**src/rtl/i2c_slave_responder.sv**
```systemverilog
// I2C target: acks SLAVE_ADDR, streams write bytes out on wr_valid, fetches read bytes via rd_req/rd_valid.
// Latency: bus events act SYNC_STAGES+1 clk after they reach scl_i/sda_i; wr_valid fires on the 8th SCL rise.
// Backpressure: write path never stalls (always ACK); read path stretches SCL until rd_valid when STRETCH_EN=1.
module i2c_slave_responder #(
    parameter logic [6:0] SLAVE_ADDR  = 7'h22,
    parameter int         SYNC_STAGES = 2,
    parameter bit         STRETCH_EN  = 1'b1
) (
    input  logic       clk,
    input  logic       s_rst,
    input  logic       scl_i,
    input  logic       sda_i,
    output logic       scl_o,
    output logic       sda_o,
    output logic [7:0] wr_data,
    output logic       wr_valid,
    output logic       rd_req,
    input  logic [7:0] rd_data,
    input  logic       rd_valid,
    output logic       start_det,
    output logic       stop_det,
    output logic       busy
);

    typedef enum logic [3:0] {
        IDLE, ADDR, ADDR_ACK, WR_BYTE, WR_ACK, RD_WAIT, RD_BYTE, RD_ACK, IGNORE
    } state_t;

    logic [SYNC_STAGES-1:0] scl_sync, sda_sync;
    logic                   scl_d, sda_d;
    logic                   scl_s, sda_s;
    logic                   scl_rise, scl_fall, start_cond, stop_cond;

    state_t     state;
    logic [2:0] bit_cnt;
    logic [7:0] shreg;
    logic [7:0] rd_buf;
    logic       rw;
    logic       stretching;
    logic       rd_pend;
    logic       rd_have;
    logic       rd_take;
    logic [7:0] byte_in;
    logic [7:0] rd_load;

    assign scl_s      = scl_sync[SYNC_STAGES-1];
    assign sda_s      = sda_sync[SYNC_STAGES-1];
    assign scl_rise   = scl_s & ~scl_d;
    assign scl_fall   = ~scl_s & scl_d;
    assign start_cond = scl_s & scl_d & sda_d & ~sda_s;
    assign stop_cond  = scl_s & scl_d & ~sda_d & sda_s;
    assign rd_take    = rd_pend & rd_valid;
    assign byte_in    = {shreg[6:0], sda_s};
    assign rd_load    = rd_have ? rd_buf : rd_data;

    always_ff @(posedge clk) begin
        if (s_rst) begin
            scl_sync <= '1;
            sda_sync <= '1;
            scl_d    <= 1'b1;
            sda_d    <= 1'b1;
        end else begin
            scl_sync <= {scl_sync[SYNC_STAGES-2:0], scl_i};
            sda_sync <= {sda_sync[SYNC_STAGES-2:0], sda_i};
            scl_d    <= scl_s;
            sda_d    <= sda_s;
        end
    end

    always_ff @(posedge clk) begin
        if (s_rst) begin
            state      <= IDLE;
            bit_cnt    <= 3'd0;
            shreg      <= 8'd0;
            rd_buf     <= 8'd0;
            rw         <= 1'b0;
            stretching <= 1'b0;
            rd_pend    <= 1'b0;
            rd_have    <= 1'b0;
            scl_o      <= 1'b1;
            sda_o      <= 1'b1;
            wr_data    <= 8'd0;
            wr_valid   <= 1'b0;
            rd_req     <= 1'b0;
            start_det  <= 1'b0;
            stop_det   <= 1'b0;
            busy       <= 1'b0;
        end else begin
            wr_valid  <= 1'b0;
            rd_req    <= 1'b0;
            start_det <= 1'b0;
            stop_det  <= 1'b0;

            // Latch the first rd_valid after a request; later branches may override (START discards it).
            if (rd_take) begin
                rd_buf  <= rd_data;
                rd_have <= 1'b1;
                rd_pend <= 1'b0;
            end

            if (start_cond) begin
                start_det  <= 1'b1;
                state      <= ADDR;
                bit_cnt    <= 3'd0;
                scl_o      <= 1'b1;
                sda_o      <= 1'b1;
                stretching <= 1'b0;
                rd_pend    <= 1'b0;
                rd_have    <= 1'b0;
            end else if (stop_cond) begin
                stop_det   <= 1'b1;
                state      <= IDLE;
                busy       <= 1'b0;
                scl_o      <= 1'b1;
                sda_o      <= 1'b1;
                stretching <= 1'b0;
                rd_pend    <= 1'b0;
                rd_have    <= 1'b0;
            end else begin
                case (state)
                    IDLE: ;
                    ADDR: if (scl_rise) begin
                        shreg   <= byte_in;
                        bit_cnt <= bit_cnt + 3'd1;
                        if (bit_cnt == 3'd7) begin
                            if (byte_in[7:1] == SLAVE_ADDR) begin
                                state <= ADDR_ACK;
                                busy  <= 1'b1;
                                rw    <= byte_in[0];
                            end else begin
                                state <= IGNORE;
                                busy  <= 1'b0;
                            end
                        end
                    end
                    ADDR_ACK: if (scl_fall) begin
                        sda_o <= 1'b0;
                    end else if (scl_rise) begin
                        if (rw) begin
                            rd_req  <= 1'b1;
                            rd_pend <= 1'b1;
                            rd_have <= 1'b0;
                            state   <= RD_WAIT;
                        end else begin
                            bit_cnt <= 3'd0;
                            state   <= WR_BYTE;
                        end
                    end
                    WR_BYTE: if (scl_fall) begin
                        sda_o <= 1'b1;
                    end else if (scl_rise) begin
                        shreg   <= byte_in;
                        bit_cnt <= bit_cnt + 3'd1;
                        if (bit_cnt == 3'd7) begin
                            wr_data  <= byte_in;
                            wr_valid <= 1'b1;
                            state    <= WR_ACK;
                        end
                    end
                    WR_ACK: if (scl_fall) begin
                        sda_o <= 1'b0;
                    end else if (scl_rise) begin
                        state <= WR_BYTE;
                    end
                    // The ACK from the previous bit is still on SDA until this fall.
                    RD_WAIT: if (scl_fall || stretching) begin
                        if (rd_have || rd_take) begin
                            shreg      <= rd_load;
                            sda_o      <= rd_load[7];
                            scl_o      <= 1'b1;
                            stretching <= 1'b0;
                            rd_have    <= 1'b0;
                            bit_cnt    <= 3'd0;
                            state      <= RD_BYTE;
                        end else if (STRETCH_EN) begin
                            scl_o      <= 1'b0;
                            sda_o      <= 1'b1;
                            stretching <= 1'b1;
                        end else begin
                            shreg   <= 8'hFF;
                            sda_o   <= 1'b1;
                            rd_pend <= 1'b0;
                            bit_cnt <= 3'd0;
                            state   <= RD_BYTE;
                        end
                    end
                    RD_BYTE: if (scl_fall) begin
                        sda_o <= shreg[7];
                    end else if (scl_rise) begin
                        shreg   <= {shreg[6:0], 1'b1};
                        bit_cnt <= bit_cnt + 3'd1;
                        if (bit_cnt == 3'd7)
                            state <= RD_ACK;
                    end
                    RD_ACK: if (scl_fall) begin
                        sda_o <= 1'b1;
                    end else if (scl_rise) begin
                        if (!sda_s) begin
                            rd_req  <= 1'b1;
                            rd_pend <= 1'b1;
                            rd_have <= 1'b0;
                            state   <= RD_WAIT;
                        end else begin
                            busy  <= 1'b0;
                            state <= IGNORE;
                        end
                    end
                    IGNORE: begin
                        scl_o <= 1'b1;
                        sda_o <= 1'b1;
                        busy  <= 1'b0;
                    end
                    default: state <= IDLE;
                endcase
            end
        end
    end

endmodule

```
**config.mk**
```make
export PLATFORM = asap7
export DESIGN_NAME = i2c_slave_responder
export DESIGN_NICKNAME = d
export VERILOG_FILES = /design/src/rtl/i2c_slave_responder.sv
export SDC_FILE = /design/constraint.sdc
export NUM_CORES = 1
export LEC_CHECK = 0
export BUFFER_PORTS_ARGS = -buffer_cell BUFx2_ASAP7_75t_R
export CAP_MARGIN = 20
export CORE_AREA = 1 1 10 10.2
export CORNER = BC
export CTS_BUF_LIST = BUFx16f_ASAP7_75t_R
export CTS_CLUSTER_DIAMETER = 10
export DETAILED_ROUTE_END_ITERATION = 7
export DIE_AREA = 0 0 11 11.2
export PLACE_DENSITY_LB_ADDON = 0.08
export SLEW_MARGIN = 30
export SYNTH_ARGS = -nofsm -noshare
export SYNTH_HDL_FRONTEND = slang
export SYNTH_SLANG_ARGS = --single-unit
```
**constraint.sdc**
```tcl
# times in ps, capacitances in fF
create_clock -name clk -period 260 [get_ports clk]
set_input_delay 13 -clock clk [delete_from_list [all_inputs] [get_ports clk]]
set_output_delay 13 -clock clk [all_outputs]
set_load 2 [all_outputs]
```
---- After elaboration in Yosys (flattened, before gate mapping) ----
Index checks and enable logic that the tools add are counted.
Widths: inputs -> output; s select.
cells by class
  reduce and logical (&&, ||, !) cells .... 25
  muxes and demuxes ....................... 84
  equal/unequal tests ..................... 53
  $add $sub $neg .......................... 1
  bitwise gates (word level) .............. 18
operator list
  kind                number
  $mux 4              18
  $ne 4x4->1 const B  16
  $mux 8              7
  $mux 1              42
  $ne 2x2->1 const B  19
  $reduce_and 17->1   2
  $pmux 4 s8          1
  $pmux 8 s4          1
  $mux 3              8
  $eq 4x3->1 const B  4
  $reduce_and 8->1    2
  $ne 3x3->1 const B  5
  $pmux 3 s4          1
  $reduce_and 6->1    2
  $reduce_bool 4->1   3
  $not 1->1           10
  $reduce_or 2->1     5
  $and 1x1->1         8
  $eq 4x2->1 const B  2
  $eq 7x6->1 const B  1
  $reduce_and 7->1    1
  $pmux 1 s2          3
  $pmux 1 s3          2
  $reduce_or 6->1     1
  other kinds (14)    17
storage, ports and cells
  bits of input ports ..................... 13
  word-level logic and storage cells ...... 202
  output and inout bits ................... 15
  register bits after elaboration ......... 48

---- Logic depth before layout (Yosys ltp) ----
Gate-level depths: netlist of run 1.
  word-level depth ........................ 7
  mapped depth ............................ 8
  gate-level depth less buffers ........... 6

---- Least setup slack after synthesis of run 1 ----
OpenSTA, ideal clock, no wires.
  path type ............................... reg2reg
  start point ............................. register bit_cnt[0]
  end point ............................... register state[2]
  arrival ................................. 196.3 ps
  slack ................................... 48.3 ps
  setup time .............................. 15.4 ps
  required time ........................... 244.6 ps
  clock period less this slack ............ 211.7 ps
  buffers on the path ..................... 1
  stages on the path, launching flop included .. 8
  path through ............................ DFFHQNx1 OR3x1 OR4x1 OA211x2 OR4x1 BUFx3 NAND2x1 AND4x1
between the ends
  word-level cells in the longest chain between the ends .. 3
  elaborated cells on any way between the ends .. 5
  those cells by class .................... eq/ne (4); reduce/logical (1)
ends and longest elaborated chain
  item                           line           RTL
  start, declared                35             logic [2:0] bit_cnt;
  start signal, assigned         124            bit_cnt <= bit_cnt + 3'd1;
  start signal, assigned         153            bit_cnt <= bit_cnt + 3'd1;
  start signal, assigned         191            bit_cnt <= bit_cnt + 3'd1;
  $eq 3x3->1 *                   125, 154, 192
  $ne 2x2->1 (no line)           --
  $reduce_and 17->1 (no line) *  --
  end signal, assigned           127            state <= ADDR_ACK;
  end signal, assigned           157            state <= WR_ACK;
  end signal, assigned           193            state <= RD_ACK;
  end, declared                  34             state_t state;
Mark *: on every way between the ends. The rest lies on a longest branch, timed or not.
A chain may end at the register's enable or synchronous reset.

---- Worst setup path in the final report of run 1 ----
  start point ............................. register bit_cnt[0]
  end point ............................... register wr_data[5]
between the ends
  word-level cells in the longest chain between the ends .. 2
ends and longest elaborated chain
  item                        line  RTL
  $eq 3x3->1                  154   if (bit_cnt == 3'd7) begin
  $reduce_and 6->1 (no line)  --
  end signal, assigned        155   wr_data <= byte_in;
  end, declared               15    output logic [7:0] wr_data,
Every way passes these cells.

==> impl_metrics.toml, run 1 <==
[critical_path]
r2r_slack_ps = 37
cp_cell_sequence = "OR3x1 > OR3x1 > OR4x1 > NAND2x1 > OA211x2"
crit_start = "bit_cnt[0]$_SDFFE_PP0P_"
r2r-end = "wr_data[5]$_SDFFE_PP0P_"
worst_setup_path_end_kind = "register"
startpoint_type = "register"
cp.arrival_ps = 247
reg2regPathDepth = 5
r2r_start = "bit_cnt[0]$_SDFFE_PP0P_"
critPathKind = "register to register"
cpMaxStageDelayCell = "OR4x1"
cp-endpoint = "wr_data[5]$_SDFFE_PP0P_"
cp_data_required_time_ps = 284
max_stage_delay_ps = 58
critPathMostFrequentCell = "OR3x1"
cp_max_fo = 12

[timing]
finalSetupViolations = 0
rsz0062_at_grt = "no"
hold_viol_final = 0
fin_crit_ps = 223
setup_tns_ps = 0
slew_headroom = 0.678
finClkSkew_ps = 2.86
fmax_mhz = 4490
worst_pin_slew_ps = 103
finalWorstSetupSlack_ps = 37.2
holdWs_ps = 0.0629
fin_crit_sh = 0.857
slew_violations = 0

[place]
dp_slack_ps = 36.2
place.gp.congestion = 0.588
portBuffers = 27
hpwlAfterDp_um = 550

[final_layout]
fillers = 426
regArea_um2 = 14.0
post-route-util = 0.555
nNetsFinal = 351
antennaDiodeCount = 0
multi_input_area_um2 = 21.5
final_layout_size_suffix_gt1_frac = 0.324
synthToLayoutAreaGrowth_pct = 13.7

[floorplanning]
die-area_um2 = 123
start_util = 0.489
num_io_pins = 28
fp.dieW_um = 11
fp.dieH_um = 11.2
std_cell_rows = 33
core_area_um2 = 79.9

[routing]
drt_iter0_drc = 84
drc_errors = 0
drt-total-wl_um = 765
m3_length_um = 341
dr.pass1.iters = 4
antenna_left = 0
wl_m2_um = 336
m4_length_um = 72
wl_per_cell_um = 1.89
dr_total_vias = 2859
via_per_inst = 7.06

[power_and_ir_drop]
power_density_nw_per_um2 = 14000
vdd_ir_drop_max_mv = 4.29
total_power_uw = 621
p_leak_uw = 0.0298

[yosys]
synth_cell_types = 32
ys_ff_latch = 48
netlist.area_leader.share = 0.359
synth_area_leaders = "DFFHQNx1 36%, OA211x2 8.7%, NAND2x1 8.5%, AOI211x1 4.9%, AND3x1 4.3%"
syn_inst = 312
synth_largest_area_cell = "DFFHQNx1"
synth-seq-area-share = 0.359
synth_commonest_cells = "48 x DFFHQNx1, 38 x NAND2x1, 37 x INVx1"
yosysWarnings = 1
synth.avg_cell_area_um2 = 0.125
syn-cell-area_um2 = 39.0
syn_nets = 325
synth-main-ff-cell = "DFFHQNx1"
yosys.cell_count.top_type = "DFFHQNx1"
synth-async-reset-ratio = 0

[clock_tree]
postCtsSetupBuffers = 0
cts_max_level = 2
cts-resized-gates = 0
root_buffer = "BUFx16f"
cts_buffers = 5
cts_tree = "built"
cts.path.max_buffers = 2
clk-insertion-delay-late_ps = 33
holdBufCountCts = 2
cts_num_sinks = 48
path_clk_slew_ps = 12

[min_path]
min_path_type = "input pin to register"
min_from = "rd_data[3]"

[global_route]
grt_overflow = 0
grt_util_all_layers = 0.0773
grt_pass1_vias = 2554
grt_max_degree = 26
grt_pass1_wl_um = 1250

[outcome]
status = "finished clean"

[flow_run]
drv_cap = 0
## worst min path at each step
stage / endpoint / slack (ps) / cells after the start
4_1_cts: rd_buf[3]$_SDFFE_PP0P_ / 0.8 / 2
3_5_place_dp: sda_sync[0]$_SDFF_PP1_ / 29 / 2
5_1_grt: rd_buf[3]$_SDFFE_PP0P_ / 0.5 / 2
6_report: rd_buf[3]$_SDFFE_PP0P_ / 0.06 / 2
2_1_floorplan: scl_sync[0]$_SDFF_PP1_ / 18 / 1
3_3_place_gp: scl_sync[0]$_SDFF_PP1_ / 29 / 2
## metal layers
metal / vias to the layer above / global-route usage / share of wire
M7: - / 0 / 0
M6: 0 / 0 / 0
M5: 0 / 0.0185 / 0.020
M4: 20 / 0.0231 / 0.094
M3: 168 / 0.136 / 0.45
M2: 1524 / 0.201 / 0.44
M1: 1147 / - / -
## cell families (layout without fill, tap and decap cells)
family | after synthesis | count (layout) | synth area share
AOI/OAI and AO/OA | 91 | 91 | 0.278
xor gates and xnor gates | 2 | 2 | 0.00822
buffers and inverters | 60 | 87 | 0.0904
DFF | 48 | 48 | 0.359
and+or+nand+nor | 111 | 111 | 0.264
## state kept, by name (all words and copies together) (netlist names)
name        count
rd_have         1
stop_det        1
stretching      1
bit_cnt         3
rw              1
sda_d           1
start_det       1
shreg           8
wr_data         8
sda_sync        2
rd_req          1
busy            1
scl_sync        2
scl_o           1
scl_d           1
sda_o           1
rd_buf          8
wr_valid        1
state           4
rd_pend         1
## per-stage QoR
step	cell area [um2]	cells
2_1_floorplan	39.0	312
3_3_place_gp	42.2	395
3_5_place_dp	42.2	395
4_1_cts	44.4	405
5_1_grt	44.4	405
6_report	44.4	405
## area by class of cell
cell class | instances | share of cell area
clock inverters | 3 | 0.0105
well taps | 66 | 0.0434
clock buffers | 5 | 0.0361
repair buffers | 41 | 0.0713
flip-flops and latches | 48 | 0.315
multi-input cells | 204 | 0.485
inverters | 38 | 0.0384
## worst max-delay path: cells and delay by family, from the launching register on
kind	cells	cell delay, ps
and+or+nand+nor	4	142
DFF	1	45
AOI/OAI and AO/OA	1	21
## report_power, final
group | internal [uW] | leakage (uW) | total [uW] | switching, uW
registers | 282 | 0.00764 | 284 | 2.11
clock network | 183 | 0.00182 | 302 | 119
logic | 14.5 | 0.0203 | 35.2 | 20.6
total | 479 | 0.0298 | 621 | 142
## cell usage in the layout, fill, tap and decap left out, drive strengths merged, types with 4 or more instances in the layout
cell type,count
DFFHQN,48
BUF,46
INV,40
NAND2,39
OA211,29
AND3,19
AO21,14
OA21,11
AOI211,11
AND2,10
AND4,9
AOI21,9
OAI21,9
NOR2,8
OR3,8
OR4,8
OR2,5
AO32,4
Power figures use the tool's default switching activity.
==> run 2: changes to the inputs <==
- CORE_AREA: 1 1 10 10.2 -> 1 1 9.3 9.5
- DIE_AREA: 0 0 11 11.2 -> 0 0 10.3 10.5
==> run 2 against run 1 <==
Against the previous run: combinational power is essentially flat; clock-buffer cell count unchanged; cell count down 0.74%; register-to-register slack got worse by 5 ps; flip-flop and latch count unchanged; clock power shrank 1%; hold slack improved by 1.0 ps; sequential power about the same; global-route usage is 0.72 points higher; final area decreased by 0.59%; largest power group unchanged; highest routed layer unchanged.
==> impl_metrics.toml, run 2 (synthesis results as in run 1) <==
[timing]
slew_violations = 0
fin_crit_ps = 228
worst_pin_slew_ps = 98.1
finalSetupViolations = 0
fin_crit_sh = 0.876
slew_headroom = 0.694
fmax_mhz = 4390
setup_tns_ps = 0
rsz0062_at_grt = "no"
finClkSkew_ps = 3.00
hold_viol_final = 0

[critical_path]
reg2regPathDepth = 6
cp_max_fo = 13
cp.arrival_ps = 252
crit_start = "state[0]$_SDFFE_PP0P_"
startpoint_type = "register"
worst_setup_path_end_kind = "register"
critPathMostFrequentCell = "AND4x1"
cp_data_required_time_ps = 284
cpMaxStageDelayCell = "DFFHQNx1"
r2r_slack_ps = 32
r2r_start = "state[0]$_SDFFE_PP0P_"
max_stage_delay_ps = 54
r2r-end = "state[2]$_SDFFE_PP0P_"
critPathKind = "register to register"
cp_cell_sequence = "INVx1 > AND4x1 > OA21x2 > OR4x1 > NAND2x1 > AND4x1"

[min_path]
hold_path_depth = 2
min_to = "rd_buf[6]$_SDFFE_PP0P_"
min_from = "rd_data[6]"
min_path_type = "input pin to register"

[clock_tree]
cts_buffers = 5
root_buffer = "BUFx16f"
clk-insertion-delay-late_ps = 33
cts_max_level = 2
postCtsSetupBuffers = 0
path_clk_slew_ps = 11
cts_tree = "built"
cts_num_sinks = 48
holdBufCountCts = 2
cts.path.max_buffers = 2
cts-resized-gates = 0

[final_layout]
post-route-util = 0.638
synthToLayoutAreaGrowth_pct = 13.0
antennaDiodeCount = 0
largest_registers = "rd_buf x8, shreg x8, wr_data x8"
final_common_cell = "DFFHQNx1"
final_layout_size_suffix_gt1_frac = 0.326
most-common-layout-cells = "48 x DFFHQNx1, 38 x NAND2x1, 37 x INVx1"
fillers = 383
nNetsFinal = 352

[routing]
dr_total_vias = 2868
wl_per_cell_um = 1.83
via_per_inst = 7.13
drc_errors = 0
dr.pass1.iters = 4
antenna_left = 0
drt-total-wl_um = 736
drt_iter0_drc = 37

[place]
place.gp.congestion = 0.576
hpwlAfterDp_um = 538
portBuffers = 27

[floorplanning]
num_io_pins = 28
std_cell_rows = 31
core_area_um2 = 69.2
die-area_um2 = 108
fp.dieH_um = 10.5
start_util = 0.564
fp.dieW_um = 10.3

[flow_run]
drv_cap = 0

[global_route]
grt_util_all_layers = 0.0845
grt_pass1_vias = 2579
grt_pass1_wl_um = 1200
grt_overflow = 0
grt_max_degree = 19

[power_and_ir_drop]
power_density_nw_per_um2 = 14000
p_leak_uw = 0.0298
vdd_ir_drop_max_mv = 4.69

[outcome]
status = "finished clean"
-- run 2: cell count changes in the layout (fill, tap and decap cells not counted) --
| cell | delta |
|---|---|
| INVx3 | -2 |
| BUFx3 | +1 |
| CKINVDCx5p33 | -1 |
| INVx2 | +2 |
| INVx6 | +1 |
-- run 2: final cells by class --
class / count / area, um2 / share of cell area
multi-input cells: 204 / 21.5 / 0.488
clock buffers: 5 / 1.60 / 0.0364
well taps: 62 / 1.81 / 0.0410
inverters: 38 / 1.71 / 0.0387
clock inverters: 3 / 0.233 / 0.00529
repair buffers: 42 / 3.25 / 0.0737
flip-flops and latches: 48 / 14.0 / 0.317
-- run 2: worst max-delay path by stage --
stage	to	cells after the start
after floorplan	state[2]$_SDFFE_PP0P_	7
after global placement	state[2]$_SDFFE_PP0P_	6
after detailed placement	state[2]$_SDFFE_PP0P_	6
after CTS	state[2]$_SDFFE_PP0P_	6
after global routing	state[2]$_SDFFE_PP0P_	6
final	state[2]$_SDFFE_PP0P_	6
-- run 2: routing by layer --
layer,GRT usage,vias up,part of all wire,wire (um)
M1,-,1149,-,-
M2,0.199,1540,0.41,304
M3,0.156,160,0.45,334
M4,0.0316,19,0.11,78
M5,0.0257,0,0.024,18
M6,0,0,0,0
M7,0,-,0,0
-- run 2: critical path: cells and delay by family, from the launching register on --
family                 cells  cell delay [ps]
AND/OR/NAND/NOR            4              109
flip-flops                 1               54
buffers and inverters      1               39
AO/OA/AOI/OAI              1               13
-- run 2: power breakdown --
group	internal, uW	total [uW]	switching, uW
logic	15.0	35.4	20.4
registers	282	284	2.43
clock network	181	298	117
-- run 2: through the flow --
step | hold WS [ps] | area (um2) | total power (uW) | instances | setup WS (ps)
after floorplan | 17.5 | 39.0 | 318 | 312 | 48.3
after global placement | 29.2 | 42.1 | 327 | 392 | 35.1
after detailed placement | 29.3 | 42.1 | 327 | 392 | 33.8
after CTS | 1.31 | 44.1 | 619 | 402 | 36.5
after global routing | 1.27 | 44.1 | 628 | 402 | 27.9
final | 1.09 | 44.1 | 617 | 402 | 32.3
